<file path="config.mk">
export PLATFORM = ihp-sg13g2
export DESIGN_NAME = flit_source
export DESIGN_NICKNAME = d
export VERILOG_FILES = /design/src/rtl/flit_source_pkg.sv /design/src/rtl/flit_source_fifo.sv /design/src/rtl/flit_source.sv
export SDC_FILE = /design/constraint.sdc
export NUM_CORES = 1
export LEC_CHECK = 0
export BUFFER_PORTS_ARGS = -buffer_cell sg13g2_buf_2
export CAP_MARGIN = 10
export CORE_MARGIN = 25
export CORE_UTILIZATION = 50
export CTS_CLUSTER_SIZE = 6
export DETAILED_ROUTE_END_ITERATION = 7
export PLACE_DENSITY = 0.72
export SLEW_MARGIN = 15
export SYNTH_ARGS = -nofsm -noshare
export SYNTH_HDL_FRONTEND = slang
export SYNTH_HIERARCHICAL = 1
export SYNTH_SLANG_ARGS = --single-unit
</file>
<file path="constraint.sdc">
create_clock -name clk -period 2.01 [get_ports clk]
set_clock_uncertainty 0.05 [all_clocks]
set_input_delay 0.1005 -clock clk [delete_from_list [all_inputs] [get_ports clk]]
set_output_delay 0.1005 -clock clk [all_outputs]
set_load 0.05 [all_outputs]
</file>
<file path="src/rtl/flit_source_pkg.sv">
// Shared definitions for the CALF flit injector and the matching sink/checker.
// Holds FSM state encoding, control-word field offsets and the control-word packing macro.
`timescale 1ns/1ps
package flit_source_pkg;

  typedef enum logic [1:0] {
    ST_IDLE    = 2'd0,
    ST_ARMED   = 2'd1,
    ST_BACKOFF = 2'd2
  } state_t;

  localparam int FLD_VALID    = 0;
  localparam int FLD_DEST_LSB = 1;

  function automatic int fld_src_lsb(input int dest_w);
    return dest_w + 1;
  endfunction

  function automatic int fld_seq_lsb(input int dest_w, input int src_w);
    return dest_w + src_w + 1;
  endfunction

  localparam logic [15:0] CNT_MAX = 16'hFFFF;

endpackage

`ifndef FLIT_CTRL
// Control word {seq, src, dest, valid}; arguments must already be sized to their field widths.
`define FLIT_CTRL(seq, src, dest) {(seq), (src), (dest), 1'b1}
`endif

</file>
<file path="src/rtl/flit_source_fifo.sv">
// Single-clock request FIFO (DEPTH entries, power of two) with full/empty/count.
// Push is ignored when full and pop is ignored when empty.
`timescale 1ns/1ps
module flit_fifo #(
  parameter int W     = 36,
  parameter int DEPTH = 4,
  localparam int AW   = $clog2(DEPTH)
) (
  input  logic         clk,
  input  logic         rst_n,
  input  logic         i_push,
  input  logic [W-1:0] i_wdata,
  input  logic         i_pop,
  output logic [W-1:0] o_rdata,
  output logic         o_full,
  output logic         o_empty,
  output logic [AW:0]  o_count
);

  logic [W-1:0]  r_mem [DEPTH];
  logic [AW-1:0] r_wr_ptr;
  logic [AW-1:0] r_rd_ptr;
  logic [AW:0]   r_count;
  logic          w_push;
  logic          w_pop;

  assign o_full  = (r_count == (AW+1)'(DEPTH));
  assign o_empty = (r_count == '0);
  assign o_count = r_count;
  assign o_rdata = r_mem[r_rd_ptr];
  assign w_push  = i_push && !o_full;
  assign w_pop   = i_pop && !o_empty;

  always_ff @(posedge clk) begin
    if (w_push) r_mem[r_wr_ptr] <= i_wdata;
  end

  // Pointers wrap naturally because DEPTH is a power of two.
  always_ff @(posedge clk or negedge rst_n) begin
    if (!rst_n) begin
      r_wr_ptr <= '0;
      r_rd_ptr <= '0;
      r_count  <= '0;
    end else begin
      if (w_push) r_wr_ptr <= r_wr_ptr + 1'b1;
      if (w_pop)  r_rd_ptr <= r_rd_ptr + 1'b1;
      case ({w_push, w_pop})
        2'b10:   r_count <= r_count + 1'b1;
        2'b01:   r_count <= r_count - 1'b1;
        default: r_count <= r_count;
      endcase
    end
  end

endmodule

</file>
<file path="src/rtl/flit_source.sv">
// Per-port flit injector: buffers requests, stamps source ID and sequence number,
// and drives one registered flit onto the router link whenever the slot is free.
`timescale 1ns/1ps
module flit_source
  import flit_source_pkg::*;
#(
  parameter int DEST_W = 4,
  parameter int SRC_W  = 4,
  parameter int SEQ_W  = 8,
  parameter int DW     = 32,
  parameter int CW     = 1 + DEST_W + SRC_W + SEQ_W,
  parameter int DEPTH  = 4,
  parameter int GAP    = 0,
  parameter int SRC_ID = 0
) (
  input  logic              clk,
  input  logic              rst_n,
  input  logic              req_valid,
  output logic              req_ready,
  input  logic [DEST_W-1:0] req_dest,
  input  logic [DW-1:0]     req_data,
  input  logic              slot_free,
  output logic [CW-1:0]     port_co,
  output logic [DW-1:0]     port_do,
  output logic [15:0]       inj_count,
  output logic [15:0]       stall_count,
  output state_t            dbg_state
);

  localparam int FW = DEST_W + DW;
  localparam int AW = $clog2(DEPTH);
  localparam int GW = (GAP > 0) ? $clog2(GAP + 1) : 1;

  state_t            r_state;
  state_t            w_state_nxt;
  logic [GW-1:0]     r_gap;
  logic [SEQ_W-1:0]  r_seq;
  logic [CW-1:0]     r_port_co;
  logic [DW-1:0]     r_port_do;
  logic [15:0]       r_inj_count;
  logic [15:0]       r_stall_count;

  logic [FW-1:0]     w_head;
  logic              w_full;
  logic              w_empty;
  logic [AW:0]       w_count;
  logic              w_push;
  logic              w_inject;
  logic              w_stall;
  logic              w_will_empty;

  // Handshake: a request transfers on a rising edge where req_valid && req_ready.
  assign req_ready = !w_full;
  assign w_push    = req_valid && !w_full;
  assign w_inject  = (r_state == ST_ARMED) && !w_empty && slot_free;
  assign w_stall   = (r_state == ST_ARMED) && !w_empty && !slot_free;

  // FIFO occupancy after the current edge is zero.
  assign w_will_empty = !w_push &&
                        ((w_count == '0) || ((w_count == (AW+1)'(1)) && w_inject));

  flit_fifo #(.W(FW), .DEPTH(DEPTH)) u_fifo (
    .clk     (clk),
    .rst_n   (rst_n),
    .i_push  (w_push),
    .i_wdata ({req_dest, req_data}),
    .i_pop   (w_inject),
    .o_rdata (w_head),
    .o_full  (w_full),
    .o_empty (w_empty),
    .o_count (w_count)
  );

  always_comb begin
    w_state_nxt = r_state;
    case (r_state)
      ST_IDLE: begin
        if (w_push) w_state_nxt = ST_ARMED;
      end
      ST_ARMED: begin
        if (w_inject) begin
          if (GAP > 0)           w_state_nxt = ST_BACKOFF;
          else if (w_will_empty) w_state_nxt = ST_IDLE;
        end
      end
      ST_BACKOFF: begin
        if (r_gap <= GW'(1)) w_state_nxt = w_will_empty ? ST_IDLE : ST_ARMED;
      end
      default: w_state_nxt = ST_IDLE;
    endcase
  end

  always_ff @(posedge clk or negedge rst_n) begin
    if (!rst_n) begin
      r_state       <= ST_IDLE;
      r_gap         <= '0;
      r_seq         <= '0;
      r_port_co     <= '0;
      r_port_do     <= '0;
      r_inj_count   <= '0;
      r_stall_count <= '0;
    end else begin
      r_state <= w_state_nxt;
      if (w_inject)         r_gap <= GW'(GAP);
      else if (r_gap != '0) r_gap <= r_gap - 1'b1;

      // The link carries all zeros in every cycle that does not hold a fresh flit.
      if (w_inject) begin
        r_port_co <= `FLIT_CTRL(r_seq, SRC_W'(SRC_ID), w_head[FW-1:DW]);
        r_port_do <= w_head[DW-1:0];
        r_seq     <= r_seq + 1'b1;
        if (r_inj_count != CNT_MAX) r_inj_count <= r_inj_count + 1'b1;
      end else begin
        r_port_co <= '0;
        r_port_do <= '0;
      end

      if (w_stall && (r_stall_count != CNT_MAX)) r_stall_count <= r_stall_count + 1'b1;
    end
  end

  assign port_co     = r_port_co;
  assign port_do     = r_port_do;
  assign inj_count   = r_inj_count;
  assign stall_count = r_stall_count;
  assign dbg_state   = r_state;

endmodule

</file>
======== Word-level counts from Yosys, hierarchy flattened ========
Memory sizes are Yosys's and may differ from the RTL's.
Cells that the tools add are included.
storage, ports and cells
  flip-flop bits (word level) ............. 98
  memory bits (writable) .................. 144
  input bits .............................. 40
  output and inout port bits .............. 84
  word-level logic and storage cells ...... 57
  memories kept ........................... 1
memories
  memory        depth  bits a word  read ports  clocked after Yosys merged registers in  wr ports  line                    RTL
  u_fifo.r_mem  4      36           1           0                                        1         flit_source_fifo.sv:20  logic [W-1:0] r_mem [DEPTH];
cells by class
  add/subtract/negate cells ............... 7
  eq/ne operators ......................... 11
  multiplexer cells ....................... 10
  reduce and logical (&&, ||, !) cells .... 19
operator list
  cell                                                  number
  adder 16 x 1 -> 16 bit (second input constant)        2
  2-to-1 mux 32 bit                                     1
  != test 16 bit (second input constant)                2
  2-to-1 mux 17 bit                                     1
  logical AND 1 bit                                     9
  adder 8 x 1 -> 8 bit (second input constant)          1
  2-to-1 mux 2 bit                                      3
  case mux 2 bit (3 select lines)                       1
  case mux 3 bit (2 select lines)                       1
  adder 2 x 1 -> 2 bit (second input constant)          2
  equality test 2 x 1 -> 1 bit (second input constant)  2
  equality test 2 bit (second input constant)           2
  logical NOT 1 bit                                     4
  != test 2 x 1 -> 1 bit (second input constant)        2
  adder 3 x 1 -> 3 bit (second input constant)          1
  equality test 3 x 1 -> 1 bit (second input constant)  1
  equality test 3 bit (second input constant)           1
  logical NOT 3 bit                                     1
  2-to-1 mux 1 bit                                      3
  AND reduction 3 bit                                   1
  subtractor 3 x 1 -> 3 bit (second input constant)     1
  logical NOT 2 bit                                     1
  != test 2 bit (second input constant)                 1
  AND reduction 2 bit                                   1
  2 further kinds                                       2

======== Longest topological paths before layout ========
Gate-level depths: netlist of run 1.
  depth in word-level cells ............... 10
  depth in mapped cells ................... 12
  mapped depth without buffers ............ 7

======== Hierarchy ========
Netlist of run 1, hierarchy kept.
modules (own cells, without submodules)
  module       instances  cells each  area an instance (sq um)  seq. area each (sq um)
  flit_fifo    1          401         12532.1                   7397.3
  flit_source  1          283         6167.1                    4213.0

======== Worst setup path after synthesis of run 1 ========
Ideal clock, no wire load.
  path type ............................... reg-to-reg
  start point ............................. reg u_fifo.r_count[0] (netlist: u_fifo/o_count[0])
  end point ............................... reg u_fifo.r_count[0] (netlist: u_fifo/o_count[0])
  setup time .............................. 0.119 ns
  arrival ................................. 1.316 ns
  data required time ...................... 1.841 ns
  setup slack ............................. 0.525 ns
  cell stages (with the launch flop) ...... 12
  buffers on the path ..................... 4
  period minus slack after synthesis ...... 1.485 ns
  path through ............................ dfrbpq_1 > buf_16 > nor3_1 > nand3b_1 > buf_2 > inv_1 > buf_1 > buf_1 > mux2_1 > nor2_1 > nor3_1 > a21o_1
on the way
  word-level cells in the longest chain between the ends .. 7
  elaborated cells on any way between the ends .. 15
  those cells by class .................... add/sub (2); eq/ne (3); mux (1); reduce/logical (9)
RTL lines
  what                                                                   line                    RTL
  from (decl)                                                            flit_source_fifo.sv:23  logic [AW:0] r_count;
  from (signal assigned)                                                 flit_source_fifo.sv:48  2'b10: r_count <= r_count + 1'b1;
  from (signal assigned)                                                 flit_source_fifo.sv:49  2'b01: r_count <= r_count - 1'b1;
  from (signal assigned)                                                 flit_source_fifo.sv:50  default: r_count <= r_count;
  logical NOT 3 bit (*)                                                  flit_source_fifo.sv:28  assign o_empty = (r_count == '0);
  named net w_empty                                                      flit_source.sv:45       logic w_empty;
  logical NOT 1 bit (*)                                                  flit_source.sv:55       assign w_inject = (r_state == ST_ARMED) && !w_empty && slot_free;
  logical AND 1 bit (*) (2 in series)                                    flit_source.sv:55
  named net w_inject                                                     flit_source.sv:48       logic w_inject;
  logical AND 1 bit (*)                                                  flit_source_fifo.sv:32  assign w_pop = i_pop && !o_empty;
  equality test 2 x 1 -> 1 bit or equality test 2 bit (tied branches)    flit_source_fifo.sv:47  case ({w_push, w_pop})
  case mux 3 bit (2 select lines) or nonzero test 2 bit (tied branches)  -
Mark *: on every way through the listed nets, which the timed path passes. The rest lies on a longest branch.
A chain may end at the register's enable or synchronous reset.

======== Worst setup path in the final report of run 1 ========
  start point ............................. reg u_fifo.r_count[1] (netlist: u_fifo/o_count[1])
  end point ............................... reg r_inj_count[12] (netlist: inj_count[12])
on the way
  word-level cells in the longest chain between the ends .. 5
RTL lines
  what                                  line                    RTL
  logical NOT 3 bit                     flit_source_fifo.sv:28
  named net w_empty                     flit_source.sv:45
  logical NOT 1 bit                     flit_source.sv:55
  logical AND 1 bit (2 in series)       flit_source.sv:55
  AND reduction 2 bit (no source line)  -
  to (signal assigned)                  flit_source.sv:112      if (r_inj_count != CNT_MAX) r_inj_count <= r_inj_count + 1'b1;
  to (decl)                             flit_source.sv:40       logic [15:0] r_inj_count;
The timed path passes the listed nets, and every way through them passes these cells.

==> results of run 1 <==
-- kinds of logic (layout without fill, tap and decap cells) --
family	after synthesis	after routing
muxes	186	186
buffers and inverters	56	282
DFF	237	237
AOI/OAI and AO/OA	33	33
other	2	149
and+or+nand+nor	146	146
xor gates and xnor gates	24	24
-- state kept, by name (all words and copies together), names as in the netlist, 2 cells and up --
register and count:
u_fifo/r_mem 144, port_co 13, u_fifo/r_rd_ptr 2, u_fifo/r_wr_ptr 2
port_do 32, inj_count 16, r_seq 8, u_fifo/o_count 3
stall_count 16
-- metal layers --
layer	share of wire	vias to the layer above
Metal3	0.45	16
Metal5	0	-
Metal1	-	3260
Metal4	0.0034	0
Metal2	0.54	2709
-- timing repair --
item                       CTS  global route
setup endpoints to repair    0             0
hold buffers                37             0
hold endpoints to repair   146             0
-- critical path, cell delays in order, from the launching register on --
cell	delay, ns
dfrbpq_1	0.19
buf_1	0.16
nor3_1	0.11
nand3b_1	0.17
buf_1	0.17
or4_1	0.32
nor4_1	0.21
xor2_1	0.13
-- cells in the final DEF (no fill, tap or decap), types with 3 or more instances in the layout --
cell type        n
mux2_1         144
nor2_1          15
xnor2_1         16
nand2b_1         5
nand3_1         10
tielo            5
nand4_1         11
dlygate4sd3_1   37
o21ai_1          7
a21o_1           5
buf_2          131
mux2_2           6
mux4_1          36
dfrbpq_1       237
inv_1           12
buf_16          40
and4_1           3
buf_8           10
buf_1           51
nand3b_1         4
nor3_1           8
and2_1          52
a21oi_1         19
tiehi          144
xor2_1           8
and3_1           5
nand2_1         19
-- layout make-up --
class                   instances  share of cell area
multi-input cells             389               0.267
clock buffers                  50              0.0885
tie cells                     149              0.0467
repair buffers                220              0.0940
inverters                      12             0.00282
flip-flops and latches        237               0.501
-- final timing paths --
kind	end	slack, ns	cells after the start
worst max-delay path	inj_count[12]	0.38	7
worst min-delay path	stall_count[0]	0.06	4
worst max register to register	inj_count[12]	0.38	7
worst min register to register	r_seq[7]	0.23	1
max in group asynchronous	port_do[31]	0.81	5
min in group asynchronous	port_do[14]	0.37	2
-- through the flow --
step	instances	area [µm²]	total power [µW]	hold slack [ns]	util
floorplan	831	19800	13500	0.148	-
global placement	970	20500	14400	0.220	0.564
detailed placement	970	20500	14400	0.225	0.564
CTS	1057	23200	19200	0.0291	0.637
global route	1057	23200	19800	0.0403	0.637
finish	1057	23200	19100	0.0597	0.637
-- synth_stat cells, types with 3 or more instances --
cell type	number
dfrbpq_1	237
mux2_1	144
and2_1	52
mux4_1	36
a21oi_1	19
nand2_1	19
buf_1	16
xnor2_1	16
nor2_1	15
buf_8	12
inv_1	12
nand4_1	11
nand3_1	10
nor3_1	8
xor2_1	8
buf_16	7
o21ai_1	7
buf_4	6
mux2_2	6
a21o_1	5
and3_1	5
nand2b_1	5
nand3b_1	4
and4_1	3
buf_2	3
-- report_power, final --
| part | internal (µW) | switching (µW) |
|---|---|---|
| logic | 2510 | 2030 |
| clock network | 3240 | 1450 |
| registers | 9110 | 729 |
| total | 14900 | 4210 |
==> impl_metrics.yaml, run 1 <==
run_status:
  status: "finished, final reports clean"
grt:
  grt_util_metal3: 0.115
  antenna_found_initial: 0
  grt_use_metal4: 0
  grt_pass1_wl_mm: 47.4
  metal2_usage: 0.166
  gr-usage-all-layers: 0.0691
  grt_max_degree: 9
  first_global_vias: 6736
  gr-total-overflow: 0
  busiest_layer: "Metal2"
synthesis:
  yosysWarnings: 4
  synth_xor_area_frac: 0.0186
  netlist.area_leader.share: 0.621
  ys_ff_latch: 237
  synthMuxAreaShare: 0.219
  synth_top_flop_cell: "dfrbpq_1"
  synth_comb_area_leader: "multiplexers"
  yosysSeqAreaShare: 0.621
  synth_cell_types: 38
  yosys-top-cells-area: "dfrbpq_1 (62%), mux2_1 (14%), mux4_1 (7.3%)"
  synth_area_um2: 18700
  yosysTopAreaCell: "dfrbpq_1"
  syn_inst: 684
  postSynthAreaPerCell_um2: 27.3
  synth_simple_gate_area_frac: 0.0749
  synth_compound_area_frac: 0.0174
routing:
  wl_metal2_mm: 16.6
  dr.pass1.iters: 4
  vias: 5985
  ant_nets: 0
  avgViaCountPerCell: 5.66
  wl_metal3_mm: 13.9
  wl_metal4_um: 103
  drtIter0Drc: 237
  wl_mm: 30.6
  drcViolationCount: 0
  drt-wirelength-per-cell_um: 28.9
timing:
  max_clock_freq_mhz: 613
  slew_violations: 0
  layout_setup_ws_ns: 0.378
  worst_pin_slew_ns: 0.373
  finalHoldViolations: 0
  finalSetupTns_ns: 0
  setup_viol: 0
  post-route-period-util: 0.812
  relSlewSlack: 0.851
  grt_setup_unrepaired: "false"
  drv_fanout: 0
  fin_crit_ns: 1.63
clock_network:
  cts_tree: "done"
  clk_pin_slew_ns: 0.02
  clockBufferDepth: 3
  post-cts-setup-buffers: 0
  clock-sinks: 237
  clock_latency_ns: 0.30
  numCtsBuffers: 49
  cts_htree_levels: 3
  ctsResizeCount: 0
  cts_root_buf: "buf_8"
die:
  num_io_pins: 124
  core_area_um2: 36400
  num_rows: 50
  die_x_um: 243
  tapCellCount: 0
  die_y_um: 243
  start_util: 0.514
  dieArea_um2: 59200
final_layout:
  fillCellCount: 1637
  register_area_um2: 11600
  nets: 1098
  drive_above_1_share: 0.185
  antennaDiodeCount: 0
  area_growth_pct: 23.9
  multi_input_area_um2: 6180
critical_path:
  crit_fanout: 8
  worstSetupStartpoint: "u_fifo/o_count[1]"
  critPathLaunchType: "register"
  critPathKind: "register to register"
  worstReg2RegStart: "u_fifo/o_count[1]"
  worstSetupEndpointType: "register"
  crit_arrival_ns: 1.76
  worstPathRequired_ns: 2.14
power_and_ir_drop:
  ir_drop_uv: 10500
  power_density_nw_per_um2: 823
  power.leakage_uw: 1.02
worst_hold_path:
  hp-start: "slot_free"
  hold_path_class: "primary input to register"
run:
  drv_cap: 0
placement:
  place_ws_ns: 0.361
  gp_congestion: 0.532
  portBuffers: 118
  dp_hpwl_mm: 22.8
No activity file was read; power rests on OpenSTA's default activity.
==> run 2, diff against run 1 <==
PLACE_DENSITY = 0.75   (was 0.72)
clock period = 1.4 ns   (was 2.01 ns; I/O delays follow)
==> impl_metrics.yaml, run 2 (same netlist as run 1, synthesis figures left out) <==
timing:
  worst_pin_slew_ns: 0.234
  drv_fanout: 0
  post-route-period-util: 0.955
  slew_violations: 0
  setup_viol: 0
  fin_crit_ns: 1.34
  relSlewSlack: 0.906
  grt_setup_unrepaired: "true"
  layout_setup_ws_ns: 0.0628
  holdWs_ns: 0.0344
  finalHoldViolations: 0
  finalSetupTns_ns: 0
  max_clock_freq_mhz: 748
critical_path:
  worstPathRequired_ns: 1.53
  worstSetupEndpointType: "register"
  critical_path.cell_chain: "nor2_2, and2_1, nor2b_2, inv_1, nor4_2, buf_2, buf_2, mux2_1"
  crit_arrival_ns: 1.46
  crit_fanout: 6
  worstReg2RegStart: "u_fifo/o_count[0]"
  critical_path.most_common_cell: "buf_2"
  critPathLaunchType: "register"
  cp_num_buf_inv: 3
  cp_top_family: "buffers and inverters"
  slowest_delay_ns: 0.21
  worstSetupStartpoint: "u_fifo/o_count[0]"
  critPathKind: "register to register"
  slowest_stage: "dfrbpq_1"
power_and_ir_drop:
  power.leakage_uw: 1.00
  ir_drop_uv: 11400
  power_density_nw_per_um2: 1170
worst_hold_path:
  hold_path_class: "primary input to register"
  hp-start: "slot_free"
grt:
  grt_pass1_wl_mm: 47.4
  gr-usage-all-layers: 0.0683
  antenna_found_initial: 0
  first_global_vias: 6808
  grt_max_degree: 9
  gr-total-overflow: 0
final_layout:
  final_cell_mix: "dfrbpq_1 (236), mux2_1 (144), buf_2 (144), tiehi (144), and2_1 (51)"
  fillCellCount: 1594
  drive_above_1_share: 0.219
  nets: 1120
  final_area_um2: 23700
  antennaDiodeCount: 0
  regMostFlops: "u_fifo/r_mem"
  utilization: 0.651
  final_common_cell: "dfrbpq_1"
  area_growth_pct: 26.7
  largest_register_ffs: 144
routing:
  wl_mm: 30.7
  ant_nets: 0
  vias: 6075
  drcViolationCount: 0
  avgViaCountPerCell: 5.63
  drt-wirelength-per-cell_um: 28.4
  drtIter0Drc: 226
  dr.pass1.iters: 4
die:
  dieArea_um2: 59200
  die_x_um: 243
  die_y_um: 243
  num_rows: 50
  start_util: 0.514
  core_area_um2: 36400
  tapCellCount: 0
  num_io_pins: 124
clock_network:
  clock-sinks: 237
  clock_latency_ns: 0.30
  cts_htree_levels: 3
  cts_root_buf: "buf_8"
  clk_pin_slew_ns: 0.02
  cts_tree: "done"
  numCtsBuffers: 49
  clockBufferDepth: 3
placement:
  gp_congestion: 0.541
  portBuffers: 118
  dp_hpwl_mm: 22.6
  place_ws_ns: 0.00157
  placed_cell_area_um2: 20900
run:
  drv_cap: 0
run_status:
  status: "finished, final reports clean"
run 2: layout make-up:
cell class	count	area (µm²)	area share
Clock buffer	50	2050	0.0865
Inverter	12	65.3	0.00276
Multi-Input combinational cell	389	6190	0.261
Sequential cell	237	11600	0.490
Tie cell	149	1080	0.0456
Timing Repair Buffer	242	2690	0.114
run 2: timing repair:
action	in CTS	in global routing
gates cloned	0	0
pin swaps	1	3
endpoints found under the setup margin	1	125
hold buffers	37	0
resized for setup	0	7
endpoints found under the hold margin	145	0
setup buffers	0	13
run 2: power by group:
part / total (µW) / internal [µW] / switching [µW]
registers: 14100 / 13100 / 1020
logic: 6950 / 3960 / 3000
clock network: 6750 / 4650 / 2090
run 2: per-stage QoR:
stage | cells | power, µW
3_3_place_gp | 979 | 20900
2_1_floorplan | 831 | 19400
3_5_place_dp | 979 | 21000
4_1_cts | 1066 | 27900
6_report | 1079 | 27800
5_1_grt | 1079 | 28900
run 2: layer usage:
layer	up-vias	track usage	wire length, µm
Metal5	-	0	0
Metal4	0	0	199
Metal3	29	0.116	14300
Metal2	2733	0.162	16100
Metal1	3313	-	-
run 2: path summary, 6_finish.rpt:
check                                           end  slack, ns  cells past startpoint
max in group asynchronous               port_do[24]       0.47                      4
worst min-delay path                 stall_count[3]       0.03                      4
worst max-delay path            u_fifo/r_mem[0][29]       0.06                      8
worst min register to register             r_seq[7]       0.23                      1
min in group asynchronous               port_co[14]       0.32                      2
worst max register to register  u_fifo/r_mem[0][29]       0.06                      8
run 2: worst register-to-register path: cells and delay by family, from the launching register on:
| family | cells | stage delay [ns] |
|---|---|---|
| buffers and inverters | 3 | 0.39 |
| AND/OR/NAND/NOR | 4 | 0.38 |
| flip-flops | 1 | 0.21 |
| multiplexers | 1 | 0.18 |
==> run 3, diff against run 2 <==
CELL_PAD_IN_SITES_DETAIL_PLACEMENT = 1   (was unset)
CELL_PAD_IN_SITES_GLOBAL_PLACEMENT = 2   (was unset)
CORE_ASPECT_RATIO = 1.5   (was unset)
CORE_UTILIZATION = 40   (was 50)
PLACE_DENSITY = unset   (was 0.75)
PLACE_DENSITY_LB_ADDON = 0.1   (was unset)
==> impl_metrics.yaml, run 3 (same netlist as run 1, synthesis figures left out) <==
clock_network:
  cts_htree_levels: 3
  cts_tree: "done"
  clock_latency_ns: 0.30
  clk_pin_slew_ns: 0.02
  clock-sinks: 237
  cts_root_buf: "buf_8"
  numCtsBuffers: 49
  clockBufferDepth: 3
power_and_ir_drop:
  power_uw: 28200
  p_sw_uw: 6390
  clockPowerShare: 0.240
  ir_drop_uv: 10700
  seqPwrFrac: 0.502
  p_int_uw: 21800
  combinationalPowerShare: 0.257
  power_density_nw_per_um2: 1180
  power.leakage_uw: 1.49
  swShare: 0.226
critical_path:
  critical_path.most_common_cell: "nor3_2"
  critPathLaunchType: "register"
  critical_path.cell_chain: "nor3_2, nand3b_1, or4_1, buf_1, nor3_2, mux2_1"
  rrSetupSlack_ns: 0.08
  crit_arrival_ns: 1.44
  critPathKind: "register to register"
  slowest_delay_ns: 0.26
  r2r_cells: 6
  slowest_stage: "or4_1"
  cp_num_buf_inv: 1
  rr_endpoint: "inj_count[14]"
  worstPathRequired_ns: 1.53
  cp_top_family: "simple AND/OR/NAND/NOR gates"
  worstReg2RegStart: "u_fifo/o_count[2]"
  worstSetupEndpointType: "register"
  crit_fanout: 4
placement:
  gp_congestion: 0.523
  place_inst: 990
  dp_hpwl_mm: 27.0
  place_ws_ns: 0.0406
  placed_cell_area_um2: 21200
  portBuffers: 118
grt:
  antenna_found_initial: 0
  first_global_vias: 7120
  grt_max_degree: 9
  gr-usage-all-layers: 0.0664
  grt_pass1_wl_mm: 54.1
  gr-total-overflow: 0
timing:
  post-route-period-util: 0.939
  relSlewSlack: 0.863
  finalHoldViolations: 0
  fin_crit_ns: 1.32
  setup_viol: 0
  worst_pin_slew_ns: 0.343
  max_clock_freq_mhz: 760
  layout_setup_ws_ns: 0.0850
  slew_violations: 0
  drv_fanout: 0
final_layout:
  fillCellCount: 2662
  largest_register_ffs: 144
  antennaDiodeCount: 0
  nets: 1123
  final_cells: 1082
  area_growth_pct: 27.9
  final_area_um2: 23900
  drive_above_1_share: 0.219
  regMostFlops: "u_fifo/r_mem"
  final_common_cell: "dfrbpq_1"
  final_cell_mix: "dfrbpq_1 (236), mux2_1 (144), tiehi (144)"
die:
  dieArea_um2: 71300
  tapCellCount: 0
  die_x_um: 227
  start_util: 0.408
  die_y_um: 315
  core_area_um2: 45800
  num_io_pins: 124
  num_rows: 69
routing:
  ant_nets: 0
  avgViaCountPerCell: 5.68
  wl_mm: 35.5
  dr.pass1.iters: 4
  vias: 6148
  drt-wirelength-per-cell_um: 32.8
  drcViolationCount: 0
  drtIter0Drc: 206
worst_hold_path:
  hp-start: "req_valid"
  hold_path_class: "primary input to register"
  worstHoldPathCells: 4
  min_to: "dbg_state[0]"
run_status:
  status: "finished, final reports clean"
run:
  drv_cap: 0
-- run 3: metrics by stage --
stage / utilization / hold WS, ns / TNS, ns
2_1_floorplan: - / 0.117 / 0
3_3_place_gp: 0.462 / 0.226 / 0
3_5_place_dp: 0.462 / 0.234 / 0
4_1_cts: 0.520 / 0.0665 / 0
5_1_grt: 0.522 / 0.135 / -0.00594
6_report: 0.522 / 0.135 / 0
-- run 3: worst max-delay path by stage --
| stage | from | endpoint | slack, ns | cells after the start |
|---|---|---|---|---|
| floorplan | u_fifo/o_count[0] | u_fifo/r_mem[1][10] | 0.0005 | 12 |
| global placement | u_fifo/o_count[1] | u_fifo/r_mem[0][5] | 0.05 | 8 |
| detailed placement | u_fifo/o_count[1] | u_fifo/o_count[0] | 0.04 | 9 |
| CTS | u_fifo/o_count[1] | u_fifo/o_count[0] | 0.03 | 9 |
| global route | stall_count[1] | stall_count[11] | -0.006 | 5 |
| finish | u_fifo/o_count[2] | inj_count[14] | 0.08 | 6 |
-- run 3: layout make-up --
| cell class | instances | area [µm²] | share of cell area |
|---|---|---|---|
| clock buffers | 50 | 2050 | 0.0858 |
| inverters | 12 | 65.3 | 0.00273 |
| multi-input cells | 389 | 6190 | 0.259 |
| flip-flops and latches | 237 | 11600 | 0.486 |
| tie cells | 149 | 1080 | 0.0452 |
| repair buffers | 245 | 2910 | 0.122 |
-- run 3: what timing repair did --
| item | in CTS | in global routing |
|---|---|---|
| hold buffers | 38 | 0 |
| resized for setup | 0 | 9 |
| setup endpoints to repair | 0 | 70 |
| setup buffers | 0 | 4 |
| hold endpoints to repair | 147 | 0 |
-- run 3: power groups by stage --
stage               registers (µW)  logic (µW)  clock network [µW]
global placement             14100        7090                   0
global route                 14400        7850                7160
CTS                          14200        7340                6880
finish                       14200        7260                6780
floorplan                    14700        4730                   0
detailed placement           14300        7210                   0
-- run 3: worst register-to-register path, stage by stage, from the launching register on --
cell and delay, ns:
dfrbpq_1 0.21, nor3_2 0.07, nand3b_1 0.19, or4_1 0.26, buf_1 0.11, nor3_2 0.12, mux2_1 0.18
-- run 3: layer usage --
layer / share of wire / wire [µm] / track usage
Metal2: 0.57 / 20300 / 0.173
Metal5: 0 / 0 / 0
Metal4: 0.0044 / 157 / 0.000369
Metal3: 0.42 / 15000 / 0.100
